<file path="config.mk">
export PLATFORM = ihp-sg13g2
export DESIGN_NAME = count_uart_tx
export DESIGN_NICKNAME = d
export VERILOG_FILES = /design/src/rtl/count_uart_pkg.sv /design/src/rtl/count_uart_fifo.sv /design/src/rtl/count_uart_tx.sv
export SDC_FILE = /design/constraint.sdc
export NUM_CORES = 1
export LEC_CHECK = 0
export ABC_AREA = 1
export BUFFER_PORTS_ARGS = -buffer_cell sg13g2_buf_2
export CAP_MARGIN = 20
export CORE_ASPECT_RATIO = 1.25
export CORE_UTILIZATION = 40
export CTS_BUF_LIST = sg13g2_buf_2
export CTS_CLUSTER_DIAMETER = 30
export DETAILED_ROUTE_END_ITERATION = 6
export RECOVER_POWER = 25
export REMOVE_ABC_BUFFERS = 1
export SYNTH_ARGS = -nofsm -noshare
export SYNTH_HDL_FRONTEND = slang
export SYNTH_SLANG_ARGS = --single-unit
</file>
<file path="constraint.sdc">
create_clock -name clk -period 3.5 [get_ports clk]
set_clock_uncertainty 0.15 [all_clocks]
set_input_delay 0.525 -clock clk [delete_from_list [all_inputs] [get_ports clk]]
set_output_delay 0.525 -clock clk [all_outputs]
set_load 0.03 [all_outputs]
</file>
<file path="src/rtl/count_uart_pkg.sv">
// Shared types and defaults for the counter UART transmitter.
// Holds the frame FSM states and the default timing and buffer sizes.
package count_uart_pkg;

    localparam int DEFAULT_CLKS_PER_BIT = 16;
    localparam int DEFAULT_FIFO_DEPTH   = 4;
    localparam int FRAME_BITS           = 10;  // start + 8 data + stop

    typedef enum logic [1:0] {
        IDLE,
        START,
        DATA,
        STOP
    } uart_state_e;

endpackage

</file>
<file path="src/rtl/count_uart_fifo.sv">
// Single-clock byte FIFO with registered full/empty/level flags.
// The read data is the current head entry, shown without waiting for a pop.
module count_uart_fifo
    import count_uart_pkg::*;
#(
    parameter int DEPTH = DEFAULT_FIFO_DEPTH,
    parameter int WIDTH = 8
) (
    input  logic             clk,
    input  logic             rst_n,
    input  logic             wr_en,
    input  logic [WIDTH-1:0] wr_data,
    input  logic             rd_en,
    output logic [WIDTH-1:0] rd_data,
    output logic             full,
    output logic             empty,
    output logic [4:0]       level
);

    localparam int PTR_W = $clog2(DEPTH);

    logic [WIDTH-1:0] mem [DEPTH];
    logic [PTR_W-1:0] wr_ptr;
    logic [PTR_W-1:0] rd_ptr;
    logic             do_wr;
    logic             do_rd;
    logic [4:0]       level_next;

    assign do_wr = wr_en && !full;
    assign do_rd = rd_en && !empty;

    always_comb begin
        level_next = level + {4'b0, do_wr} - {4'b0, do_rd};
    end

    // Pointers wrap naturally because DEPTH is a power of two.
    // NOTE: sequential state uses non-blocking (<=) so every flop samples pre-edge values.
    always_ff @(posedge clk or negedge rst_n) begin
        if (!rst_n) begin
            wr_ptr <= '0;
            rd_ptr <= '0;
            level  <= '0;
            full   <= 1'b0;
            empty  <= 1'b1;
        end else begin
            if (do_wr) wr_ptr <= wr_ptr + PTR_W'(1);
            if (do_rd) rd_ptr <= rd_ptr + PTR_W'(1);
            level <= level_next;
            full  <= (level_next == 5'(DEPTH));
            empty <= (level_next == 5'd0);
        end
    end

    // NOTE: storage is not reset; the level/pointers already mark every entry invalid.
    always_ff @(posedge clk) begin
        if (do_wr) mem[wr_ptr] <= wr_data;
    end

    assign rd_data = mem[rd_ptr];

endmodule

</file>
<file path="src/rtl/count_uart_tx.sv">
// 8N1 UART transmitter fed by a small FIFO of counter bytes.
// Frames run back-to-back while bytes are queued; tx comes straight from a flop.
module count_uart_tx
    import count_uart_pkg::*;
#(
    parameter int CLKS_PER_BIT = DEFAULT_CLKS_PER_BIT,
    parameter int FIFO_DEPTH   = DEFAULT_FIFO_DEPTH
) (
    input  logic       clk,
    input  logic       rst_n,
    input  logic [7:0] data_in,
    input  logic       data_valid,
    output logic       data_ready,
    output logic       tx,
    output logic       busy,
    output logic       overflow,
    output logic [4:0] fifo_level
);

    localparam int DATA_BITS = FRAME_BITS - 2;

    uart_state_e state, state_n;
    logic [9:0]  baud, baud_n;
    logic [2:0]  bit_idx, bit_n;
    logic [7:0]  shreg, shreg_n;
    logic        tx_q, tx_n;
    logic        overflow_q;
    logic        bit_end;
    logic        push;
    logic        pop;
    logic        fifo_full;
    logic        fifo_empty;
    logic [7:0]  fifo_head;

    // Readiness comes from registered occupancy, so a same-edge pop never frees a slot.
    assign data_ready = !fifo_full;
    assign push       = data_valid && !fifo_full;

    count_uart_fifo #(
        .DEPTH (FIFO_DEPTH),
        .WIDTH (8)
    ) u_fifo (
        .clk     (clk),
        .rst_n   (rst_n),
        .wr_en   (push),
        .wr_data (data_in),
        .rd_en   (pop),
        .rd_data (fifo_head),
        .full    (fifo_full),
        .empty   (fifo_empty),
        .level   (fifo_level)
    );

    assign bit_end = (baud == 10'(CLKS_PER_BIT - 1));

    // NOTE: every output of this block gets a default first, so no path can infer a latch.
    always_comb begin
        state_n = state;
        baud_n  = baud;
        bit_n   = bit_idx;
        shreg_n = shreg;
        tx_n    = tx_q;
        pop     = 1'b0;

        unique case (state)
            IDLE: begin
                baud_n = '0;
                tx_n   = 1'b1;
                if (!fifo_empty) begin
                    pop     = 1'b1;
                    shreg_n = fifo_head;
                    state_n = START;
                    tx_n    = 1'b0;
                end
            end
            START: begin
                if (bit_end) begin
                    baud_n  = '0;
                    bit_n   = '0;
                    state_n = DATA;
                    tx_n    = shreg[0];
                end else begin
                    baud_n = baud + 10'd1;
                end
            end
            DATA: begin
                if (bit_end) begin
                    baud_n = '0;
                    if (bit_idx == 3'(DATA_BITS - 1)) begin
                        state_n = STOP;
                        tx_n    = 1'b1;
                    end else begin
                        bit_n   = bit_idx + 3'd1;
                        shreg_n = {1'b0, shreg[7:1]};
                        tx_n    = shreg[1];
                    end
                end else begin
                    baud_n = baud + 10'd1;
                end
            end
            STOP: begin
                if (bit_end) begin
                    baud_n = '0;
                    if (!fifo_empty) begin
                        pop     = 1'b1;
                        shreg_n = fifo_head;
                        state_n = START;
                        tx_n    = 1'b0;
                    end else begin
                        state_n = IDLE;
                        tx_n    = 1'b1;
                    end
                end else begin
                    baud_n = baud + 10'd1;
                end
            end
            default: begin
                state_n = IDLE;
                tx_n    = 1'b1;
            end
        endcase
    end

    always_ff @(posedge clk or negedge rst_n) begin
        if (!rst_n) begin
            state      <= IDLE;
            baud       <= '0;
            bit_idx    <= '0;
            shreg      <= '0;
            tx_q       <= 1'b1;
            overflow_q <= 1'b0;
        end else begin
            state   <= state_n;
            baud    <= baud_n;
            bit_idx <= bit_n;
            shreg   <= shreg_n;
            tx_q    <= tx_n;
            if (data_valid && fifo_full) overflow_q <= 1'b1;
        end
    end

    assign tx       = tx_q;
    assign overflow = overflow_q;
    assign busy     = (state != IDLE) || !fifo_empty;

endmodule

</file>
---- Word level (Yosys, flattened, before mapping) ----
Memory sizes are Yosys's and may differ from the RTL's.
Index checks and enable logic that the tools add are counted.
operators by class
  $add $sub $neg .......................... 6
  equal/unequal tests ..................... 12
  mux-type cells .......................... 29
  reduce and logical (&&, ||, !) cells .... 17
operators with widths
  cell                                                                    number
  8-bit 2-to-1 mux                                                        4
  8-bit one-hot mux with 3 select lines                                   1
  10-bit one-hot mux with 2 select lines                                  1
  2-bit != test, second input constant                                    6
  10-bit by 1-bit adder with 10-bit output, second input constant         1
  10-bit by 4-bit equality test with 1-bit output, second input constant  1
  1-bit 2-to-1 mux                                                        10
  10-bit 2-to-1 mux                                                       1
  2-bit 2-to-1 mux                                                        5
  3-bit 2-to-1 mux                                                        3
  2-bit one-hot mux with 4 select lines                                   1
  4-bit AND reduction                                                     2
  3-bit one-hot mux with 2 select lines                                   1
  5-bit by 1-bit adder with 5-bit output                                  1
  5-bit by 3-bit equality test with 1-bit output, second input constant   1
  5-bit zero test                                                         1
  5-bit AND reduction                                                     1
  5-bit by 1-bit subtractor with 5-bit output                             1
  2-bit by 1-bit adder with 2-bit output, second input constant           2
  2-bit equality test, second input constant                              2
  1-bit logical AND                                                       4
  1-bit one-hot mux with 4 select lines                                   1
  2-bit nonzero test                                                      2
  3-bit by 1-bit adder with 3-bit output, second input constant           1
  9 further kinds                                                         10
word-level totals
  register bits ........................... 36
  memory bits (writable) .................. 32
  input bits .............................. 11
  output and inout port bits .............. 9
  logic and storage cells ................. 76
  memories ................................ 1
memories
  name        words  bits a word  rd ports  clocked after Yosys merged registers in  write ports  RTL line               RTL
  u_fifo.mem  4      8            1         0                                        1            count_uart_fifo.sv:22  logic [WIDTH-1:0] mem [DEPTH];

---- Logic depth before layout (Yosys ltp) ----
Gate-level depths: netlist of run 1.
  word-level depth ........................ 6
  gate-level depth with buffers ........... 15

---- Cells and area by module ----
Synthesis of run 1 repeated with hierarchy kept, for this count alone.
unflattened totals
  cells, all modules ...................... 385
  area total of the unflattened synthesis .. 6027.1 um^2
modules (own cells, without submodules)
  module           times used  cells an instance  area each (um^2)  seq. area each (um^2)
  count_uart_fifo  1           234                3719.2            2106.5
  count_uart_tx    1           151                2307.9            1224.7

---- Least setup slack after synthesis of run 1 ----
Ideal clock, no wire load.
  kind .................................... in2reg
  start point ............................. input data_valid
  end point ............................... register u_fifo.empty
  arrival ................................. 1149 ps
  data required time ...................... 3224 ps
  slack ................................... 2075 ps
  stages .................................. 7
  buffers on the path ..................... 0
  cell sequence ........................... inv_1 > nor2_2 > nand3_1 > xnor2_1 > nor2_2 > nor2b_1 > nand3_1
on the way
  word-level cells in the longest chain between the ends .. 5
ends and longest elaborated chain
  element                                      RTL line               RTL
  start: declaration                           count_uart_tx.sv:12    input logic data_valid,
  1-bit logical AND                            count_uart_tx.sv:37    assign push = data_valid && !fifo_full;
  1-bit logical AND                            count_uart_fifo.sv:29  assign do_wr = wr_en && !full;
  5-bit by 1-bit adder with 5-bit output       count_uart_fifo.sv:33  level_next = level + {4'b0, do_wr} - {4'b0, do_rd};
  5-bit by 1-bit subtractor with 5-bit output  count_uart_fifo.sv:33
  via u_fifo.level_next[1]                     count_uart_fifo.sv:27  logic [4:0] level_next;
  5-bit zero test                              count_uart_fifo.sv:50  empty <= (level_next == 5'd0);
  end signal: assignment                       count_uart_fifo.sv:50
  end: declaration                             count_uart_fifo.sv:16  output logic empty,
The timed path passes the listed nets, and every way through them passes these cells.
A chain may end at the register's enable or synchronous reset.

---- Final worst setup path of run 1 ----
  start point ............................. register baud[0]
  end point ............................... register u_fifo.empty
on the way
  word-level cells in the longest chain between the ends .. 6
ends and longest elaborated chain
  element                                          RTL line               RTL
  start: declaration                               count_uart_tx.sv:23    logic [9:0] baud, baud_n;
  start signal: assignment                         count_uart_tx.sv:134   baud <= baud_n;
  10-bit by 4-bit equality test with 1-bit output  count_uart_tx.sv:54    assign bit_end = (baud == 10'(CLKS_PER_BIT - 1));
  1-bit 2-to-1 mux                                 count_uart_tx.sv:102   if (bit_end) begin
  1-bit one-hot mux with 2 select lines            count_uart_tx.sv:65    unique case (state)
  1-bit logical AND                                count_uart_fifo.sv:30  assign do_rd = rd_en && !empty;
  5-bit by 1-bit subtractor with 5-bit output      count_uart_fifo.sv:33
  5-bit zero test                                  count_uart_fifo.sv:50
Every way passes these cells.

==> metrics, run 1 <==
run status=finished, violations left; failing checks=max-fanout violations; I/O Buffers=19; Post-synth top cells=nand2_1, dfrbpq_1, o21ai_1; # DRC=0; Post-DP HPWL=slightly below 7 mm; Reg2Reg Capture Point=u_fifo.empty; Mapped Area=5970 µm²; Detail Route Antenna Nets=0; critical-path cell list=nand2_2 -> nor3_2 -> nand2_2 -> nand2_2 -> nand2_2 -> nand2_2 -> nand2_1 -> nor2_2 -> nand2_1 -> nand2_1 -> nor2b_1 -> nor2_1 -> nand3_1; Critical Path Fanout Max=8; wire length on Metal4=200 µm; number of global-route vias before repair=approximately 2800; Max Slew Vio Count=0; Metal3 WL post-DR=3.75 mm; Largest stage delay, worst path=0.22 ns; Pre-antenna DRT Iters=4; # setup viols final=0; clock-pin slew on the worst setup and hold paths=around 0.060 ns; synth unique cells=19; part of the cycle the worst path needs=46.9%; share of post-route cells with drive strength above 1=9.50%; final hold slack=0.138 ns; area occupied by multi-input gates=2170 µm²; crit end category=register; Synthesis Warnings=1; Final Hold Fails=0; GR Util All Layers=5.42%; total CTS buffers=17; post-route cell area=6620 µm²; Synth Flop Type=dfrbpq_1; Max IR drop VDD=3.14 mV; CP required=3.55 ns; Post-CTS Setup Bufs=0; Pleak=509 nW; DIE AREA=roughly 25000 µm²; clk buf depth=2; max-fanout violation count=1; Worst path most repeated cell=nand2_2; Placed Instance Area=~6400 µm²; wire length on Metal2=5.04 mm; unrepaired setup endpoints after global routing=false; slowest CP cell=dfrbpq_1; GRT overflow=0; vias per cell=5.56; top-count cell post-synth=nand2_1; top cell type's share of synthesized area=55.8%; Die Wd=144 µm; Rows=35; r2r setup slk=roughly 1.9 ns; Synth-to-Final Area Change=10.8%; core area=approximately 14000 µm²; kind of critical path=reg2reg; Mapped Cells=400; RD Place Congestion=~0.46; CTS tree=built; setup tns final=0 ns; largest net degree at the start of global routing=17; first-pass GRT wire length=between 15 and 20 mm; Clk Latency, worst-skew pair=0.31 ns; Slew HR=a little under 90%; register area=3330 µm²; HP Class=reg2reg; Startpoint Class=register; R2R depth=13; WP data arrival=1.69 ns; Endpoint, Worst Hold=baud[0]; post-synthesis sequential area ratio=55.8%; Max Fclk=0.610 GHz; H-tree depth=4; top cells by area, synth=dfrbpq_1, o21ai_1, nand2_1, inv_1, a21oi_1; DIE HEIGHT=172 µm; syn avg cell area=14.9 µm²; wire per inst=18.6 µm; CTS Hold Bufs=0; hold path cells=1; HP Start=baud[0]; area leader, netlist=dfrbpq_1; post-CTS resize count=0; # clock sinks=68; via count=approximately 2700; Max Cap Violations=0; worst slew pin tran=0.276 ns; reg2reg start=baud[0]; # IOs=20; Yosys reg bits=68; Nets=about 490; Fillers=880; Root Driver=buf_2; total wire length=around 9.0 mm; initial antenna violation count=0; Iter 0 DRT Violations=97; ANT cells=0; Tmin final=1.64 ns; Starting Density=41.4%; n_taps=0; pwr dens=around 320 nW/µm²
-- per-stage QoR --
step / util (%) / total power [mW] / std cells / setup slack, ns
2_1_floorplan: - / 1.73 / 415 / 2.01
3_3_place_gp: 44.5 / 1.86 / 455 / 1.83
3_5_place_dp: 44.5 / 1.87 / 455 / 1.80
4_1_cts: 46.0 / 2.15 / 484 / 1.84
5_1_grt: 45.9 / 2.26 / 484 / 1.64
6_report: 45.9 / 2.14 / 484 / 1.86
-- logic make-up (layout without fill, tap and decap cells) --
family,Yosys count,after routing,synth area share (%)
buffers and inverters,80,133,7.77
xor gates and xnor gates,5,5,1.21
AOI/OAI and AO/OA,96,96,14.7
DFF,68,68,55.8
other,1,32,0.121
and+or+nand+nor,150,150,20.4
-- how the worst max path moves through the flow --
stage / from / end / depth (start not counted)
after global placement: data_valid / u_fifo.mem[3][4] / 7
after CTS: baud[0] / u_fifo.empty / 13
after floorplan: data_valid / u_fifo.mem[1][0] / 4
final: baud[0] / u_fifo.empty / 13
after global routing: baud[0] / u_fifo.empty / 13
after detailed placement: data_valid / u_fifo.mem[3][4] / 7
-- final cells by class --
| class | instances | share of cell area (%) |
|---|---|---|
| clock buffers | 17 | 2.33 |
| tie cells | 32 | 3.51 |
| clock inverters | 12 | 0.986 |
| multi-input cells | 251 | 32.7 |
| repair buffers | 40 | 4.88 |
| flip-flops and latches | 68 | 50.3 |
| inverters | 64 | 5.26 |
-- registers in the layout, indices dropped and copies added (netlist names) --
register,flops
overflow,1
u_fifo.rd_ptr,2
bit_idx,3
u_fifo.full,1
baud,10
tx,1
u_fifo.empty,1
u_fifo.level,5
u_fifo.wr_ptr,2
u_fifo.mem,32
state,2
shreg,8
-- report_power, final --
part	internal (mW)	switching [mW]	total [mW]
Sequential	1.34	0.0804	1.42
Combinational	0.160	0.268	0.429
Clock	0.105	0.181	0.287
Total	1.60	0.530	2.14
-- worst max-delay path, delay by kind of cell, from the launching register on --
kind | cells | cell delay (ns)
AND/OR/NAND/NOR | 13 | 1.16
flip-flops | 1 | 0.22
-- layer usage --
layer / GRT usage (%) / vias up / part of all wire (%)
Metal1: - / 1458 / -
Metal2: 14.5 / 1187 / 56
Metal3: 8.03 / 48 / 42
Metal4: 0.0766 / 0 / 2.2
Metal5: 0 / - / 0
-- cells in the final DEF (no fill, tap or decap) --
cell type,Yosys,routed
buf_1,16,22
nor2_2,5,4
nand2_2,6,6
a22oi_1,2,2
nand2_1,71,71
nor2_1,24,25
nor2b_1,4,4
nor3_1,10,10
inv_1,64,76
nor3_2,1,1
xnor2_1,5,5
o21ai_1,68,68
tiehi,1,32
nand3_1,23,23
a21oi_1,25,25
a21o_1,1,1
dfrbpq_1,68,68
nand4_1,3,3
nand2b_1,3,3
buf_2,0,35
No activity file was read; power rests on OpenSTA's default activity.
==> inputs of run 2 (changes only) <==
Clock period 3.5 ns to 1.7 ns, I/O delays scaled along.
==> metrics, run 2 (same netlist as run 1, synthesis figures left out) <==
run status=finished, violations left; failing checks=max-fanout violations; unrepaired setup endpoints after global routing=false; Post-DP HPWL=7.01 mm (+3.2%); slowest CP cell=dfrbpq_1; Worst path most repeated cell=nand2_2; GRT overflow=0 (unchanged); pwr dens=646 nW/µm² (+100%); Final Hold Fails=0 (unchanged); R2R depth=11 (-2); Max Cap Violations=0 (unchanged); WP data arrival=1.55 ns (-0.14 ns); initial antenna violation count=0 (unchanged); crit end category=register; ANT cells=0 (unchanged); max-fanout violation count=1 (unchanged); Critical Path Fanout Max=7 (-1); Largest stage delay, worst path=0.21 ns (about the same); Design Power=4.45 mW (+110%); share of post-route cells with drive strength above 1=11.8% (+2.2 points); # setup viols final=0 (unchanged); max FFs per register=32 (unchanged); Root Driver=buf_2; Rows=35 (unchanged); setup tns final=0 ns (unchanged); n_taps=0 (unchanged); Fillers=892 (+1.4%); post-route cell area=6880 µm² (+3.9%); RD Place Congestion=0.468 (+1.2%); vias per cell=5.42 (-2.5%); part of the cycle the worst path needs=89.4% (+43 points); clk buf depth=2 (unchanged); CTS tree=built; biggest regs=u_fifo.mem (32), baud (10), shreg (8); uppermost layer routed=Metal5; Starting Density=41.4% (unchanged); most common cell after layout, fill and taps aside=inv_1; Synth-to-Final Area Change=15.1%; most frequent cells in the layout=inv_1, nand2_1, o21ai_1; Detail Route Antenna Nets=0 (unchanged); Biggest register=u_fifo.mem; dpl ws=0.0967 ns (-1.70 ns); worst slew pin tran=0.340 ns (+0.0632 ns); reg2reg start=baud[1]; kind of critical path=reg2reg; Startpoint Class=register; Iter 0 DRT Violations=123 (+27%); Metal3 WL post-DR=3.71 mm (-0.88%); Pre-antenna DRT Iters=4 (unchanged); GR Util All Layers=5.48% (+0.061 points); total CTS buffers=17 (unchanged); Placed Instance Area=6460 µm² (+0.74%); DIE AREA=24800 µm² (unchanged); Max Slew Vio Count=0 (unchanged); Endpoint, Worst Hold=baud[0]; Max IR drop VDD=7.54 mV (+140%); Clk Latency, worst-skew pair=0.32 ns (about the same); Nets=503 (+3.7%); wire length on Metal4=273 µm (+37%); hold path cells=1 (unchanged); wire per inst=18.4 µm (-0.87%); r2r setup slk=0.18 ns (-1.68 ns); clock-pin slew on the worst setup and hold paths=0.06 ns (about the same); # DRC=0 (unchanged); critical-path cell list=nand2_2 -> nor3_2 -> nand2_2 -> nand2_2 -> nand2_2 -> nand2_2 -> nand3_1 -> xnor2_1 -> nor2_2 -> nand3_1 -> nor3_1; wire length on Metal2=5.21 mm (+3.4%); via count=2722 (+1.1%); Setup WS post-layout=0.180 ns (-1.68 ns); HP Class=reg2reg; I/O Buffers=19 (unchanged); core area=14400 µm² (unchanged); Buf+Inv Stages, Crit Path=0 (unchanged); H-tree depth=4 (unchanged); CP top delay family=simple AND/OR/NAND/NOR gates; # IOs=20 (unchanged); DP Cell Count=459 (+0.88%); first-pass GRT wire length=15.7 mm (+1.3%); # clock sinks=68 (unchanged); Tmin final=1.52 ns (-0.120 ns); Max Fclk=0.658 GHz (+7.9%); HP Start=baud[0]; Reg2Reg Capture Point=u_fifo.full; CP required=1.73 ns (-1.82 ns); fin cells=502 (+3.7%); DIE HEIGHT=172 µm (unchanged); number of global-route vias before repair=2780 (-0.43%); Die Wd=144 µm (unchanged); largest net degree at the start of global routing=17 (unchanged); Slew HR=86.5% (-2.5 points); total wire length=9.24 mm (+2.8%); Pleak=491 nW (-3.5%)
## run 2: cell types whose count changed in the layout (fill, tap and decap cells not counted), sizes merged
cell and change:
buf +9, dlygate4sd3 +9
## run 2: final cells by class
class | count | area, µm² | area share [%]
Timing Repair Buffer | 58 | 555 | 8.07
Tie cell | 32 | 232 | 3.38
Clock inverter | 12 | 65.3 | 0.950
Multi-Input combinational cell | 251 | 2190 | 31.8
Clock buffer | 17 | 154 | 2.24
Inverter | 64 | 350 | 5.09
Sequential cell | 68 | 3330 | 48.5
## run 2: how the worst max path moves through the flow
stage,from,end,cells past startpoint
final,baud[1],u_fifo.full,11
after global routing,baud[1],u_fifo.full,11
after CTS,state[0],u_fifo.full,12
after detailed placement,state[0],u_fifo.empty,14
after global placement,state[0],u_fifo.empty,14
after floorplan,state[0],u_fifo.empty,10
## run 2: metrics by stage
step | hold slack (ns) | utilization [%]
after global routing | 0.122 | 47.7
after CTS | 0.00158 | 47.0
after global placement | 0.118 | 44.8
final | 0.120 | 47.7
after detailed placement | 0.125 | 44.8
after floorplan | 0.108 | -
## run 2: power by group
part	total (mW)	switching [mW]	internal, mW
logic	0.928	0.566	0.362
registers	2.93	0.172	2.76
clock network	0.587	0.371	0.215
## run 2: routing by layer
metal,up-vias,track usage (%)
Metal5,-,0
Metal1,1496,-
Metal2,1166,14.5
Metal3,55,8.21
Metal4,5,0.172
## run 2: what timing repair did
item / CTS / global route
setup buffers: 0 / 5
endpoints found under the setup margin: 0 / 4
hold endpoints to repair: 7 / 7
gates resized for setup: 0 / 8
hold buffers: 6 / 3
==> inputs of run 3 (changes only) <==
Settings changed: CORE_UTILIZATION 40 to 25, PLACE_DENSITY set to 0.37.
==> metrics, run 3 (same netlist as run 1, synthesis figures left out) <==
Rows=45 (+29%); Synth-to-Final Area Change=16.3%; Pre-antenna DRT Iters=4 (unchanged); setup tns final=0 ns (unchanged); unrepaired setup endpoints after global routing=false; max FFs per register=32 (unchanged); pwr dens=642 nW/µm² (-0.67%); wire length on Metal4=85 µm (-69%); Tmin final=1.54 ns (+0.0215 ns); Fillers=1630 (+83%); Metal3 WL post-DR=4.50 mm (+21%); wire length on Metal2=5.76 mm (+11%); share of post-route cells with drive strength above 1=11.4% (-0.40 points); Post-DP HPWL=7.88 mm (+12%); dpl ws=0.0685 ns (-0.0282 ns); hold path cells=1 (unchanged); initial antenna violation count=0 (unchanged); wire per inst=20.3 µm (+10%); CP required=1.77 ns (+0.04 ns); vias per cell=5.34 (-1.6%); Pleak=1040 nW (+110%); n_taps=0 (unchanged); DIE AREA=36000 µm² (+45%); Biggest register=u_fifo.mem; HP Start=baud[0]; final hold slack=0.122 ns (+0.00205 ns); Final Hold Fails=0 (unchanged); GRT overflow=0 (unchanged); H-tree depth=4 (unchanged); number of global-route vias before repair=2859 (+2.8%); HP Class=reg2reg; Max IR drop VDD=4.89 mV (-35%); reg2reg start=state[0]; R2R depth=13 (+2); total wire length=10.4 mm (+12%); largest net degree at the start of global routing=17 (unchanged); Startpoint Class=register; Max Slew Vio Count=0 (unchanged); Largest stage delay, worst path=0.22 ns (about the same); Reg2Reg Capture Point=u_fifo.empty; # IOs=20 (unchanged); Starting Density=25.5% (-16 points); Critical Path Fanout Max=4 (-3); Max Cap Violations=0 (unchanged); WP data arrival=1.61 ns (+0.06 ns); via count=2727 (+0.18%); # DRC=0 (unchanged); Max Fclk=0.649 GHz (-1.4%); Detail Route Antenna Nets=0 (unchanged); failing checks=max-fanout violations; CP startpoint=state[0]; ANT cells=0 (unchanged); clock-pin slew on the worst setup and hold paths=0.06 ns (about the same); run status=finished, violations left; clk buf depth=2 (unchanged); max-fanout violation count=1 (unchanged); Slew HR=86.8% (+0.36 points); core area=23400 µm² (+63%); total CTS buffers=17 (unchanged); biggest regs=u_fifo.mem (32), baud (10), shreg (8); most frequent cells in the layout=inv_1, nand2_1, o21ai_1; worst slew pin tran=0.331 ns (-0.00890 ns); crit end category=register; Setup WS post-layout=0.158 ns (-0.0215 ns); Design Power=4.46 mW (+0.35%); DIE HEIGHT=208 µm (+21%); # clock sinks=68 (unchanged); Nets=512 (+1.8%); critical-path cell list=inv_1 -> nor2_1 -> nor2_2 -> nand2_2 -> inv_2 -> nand2_2 -> nand2_2 -> nand3_1 -> buf_1 -> xnor2_1 -> nor2_2 -> nor2b_1 -> nand3_1; slowest CP cell=dfrbpq_1; Root Driver=buf_2; I/O Buffers=19 (unchanged); r2r setup slk=0.16 ns (-0.02 ns); # setup viols final=0 (unchanged); RD Place Congestion=0.459 (-2.0%); most common cell after layout, fill and taps aside=inv_1; kind of critical path=reg2reg; Worst path most repeated cell=nand2_2; CTS tree=built; part of the cycle the worst path needs=90.7% (+1.3 points); Endpoint, Worst Hold=baud[0]; first-pass GRT wire length=16.9 mm (+7.8%); Iter 0 DRT Violations=44 (-64%); Clk Latency, worst-skew pair=0.34 ns (+0.02 ns); Die Wd=173 µm (+20%); GR Util All Layers=4.23% (-1.3 points)
run 3: changes by cell type in the layout (fill, tap and decap cells not counted), sizes merged:
cell and delta:
dlygate4sd3 +1, buf +8
run 3: metrics by stage:
stage          cell area (µm²)  util (%)  std cells
2_1_floorplan             6080         -        415
3_3_place_gp              6510      27.8        467
3_5_place_dp              6510      27.8        467
4_1_cts                   6880      29.4        505
5_1_grt                   6950      29.7        511
6_report                  6950      29.7        511
run 3: cell type report:
class	count	area, µm²	area share, %
Clock buffer	17	154	2.22
Clock inverter	12	65.3	0.940
Inverter	64	352	5.07
Multi-Input combinational cell	251	2190	31.5
Sequential cell	68	3330	48.0
Tie cell	32	232	3.34
Timing Repair Buffer	67	621	8.93
run 3: worst max path at each step:
stage / end / slack, ns
global placement: u_fifo.empty / 0.13
CTS: u_fifo.empty / 0.07
global route: u_fifo.empty / 0.006
floorplan: u_fifo.empty / 0.24
finish: u_fifo.empty / 0.16
detailed placement: u_fifo.empty / 0.07
run 3: what timing repair did:
item | 4_1_cts | 5_1_grt
hold endpoints to repair | 31 | 3
resized for setup | 0 | 9
setup buffers | 0 | 5
hold buffers | 9 | 1
endpoints found under the setup margin | 0 | 4
run 3: worst max-delay path, delay by kind of cell (launching register included):
family        cells  cell delay [ns]
xor+xnor          1             0.11
buf+inv           3             0.22
simple gates      9             0.73
flops             1             0.22
run 3: per-layer routing:
| metal | up-vias | part of all wire, % | global-route usage (%) |
|---|---|---|---|
| Metal5 | - | 0 | 0 |
| Metal4 | 0 | 0.82 | 0 |
| Metal3 | 22 | 43 | 6.68 |
| Metal2 | 1190 | 56 | 10.8 |
| Metal1 | 1515 | - | - |
run 3: where the power goes:
part           internal [mW]  total [mW]  switching, mW
registers               2.76        2.93          0.169
logic                  0.359       0.926          0.567
clock network          0.216       0.609          0.393
total                   3.33        4.46           1.13
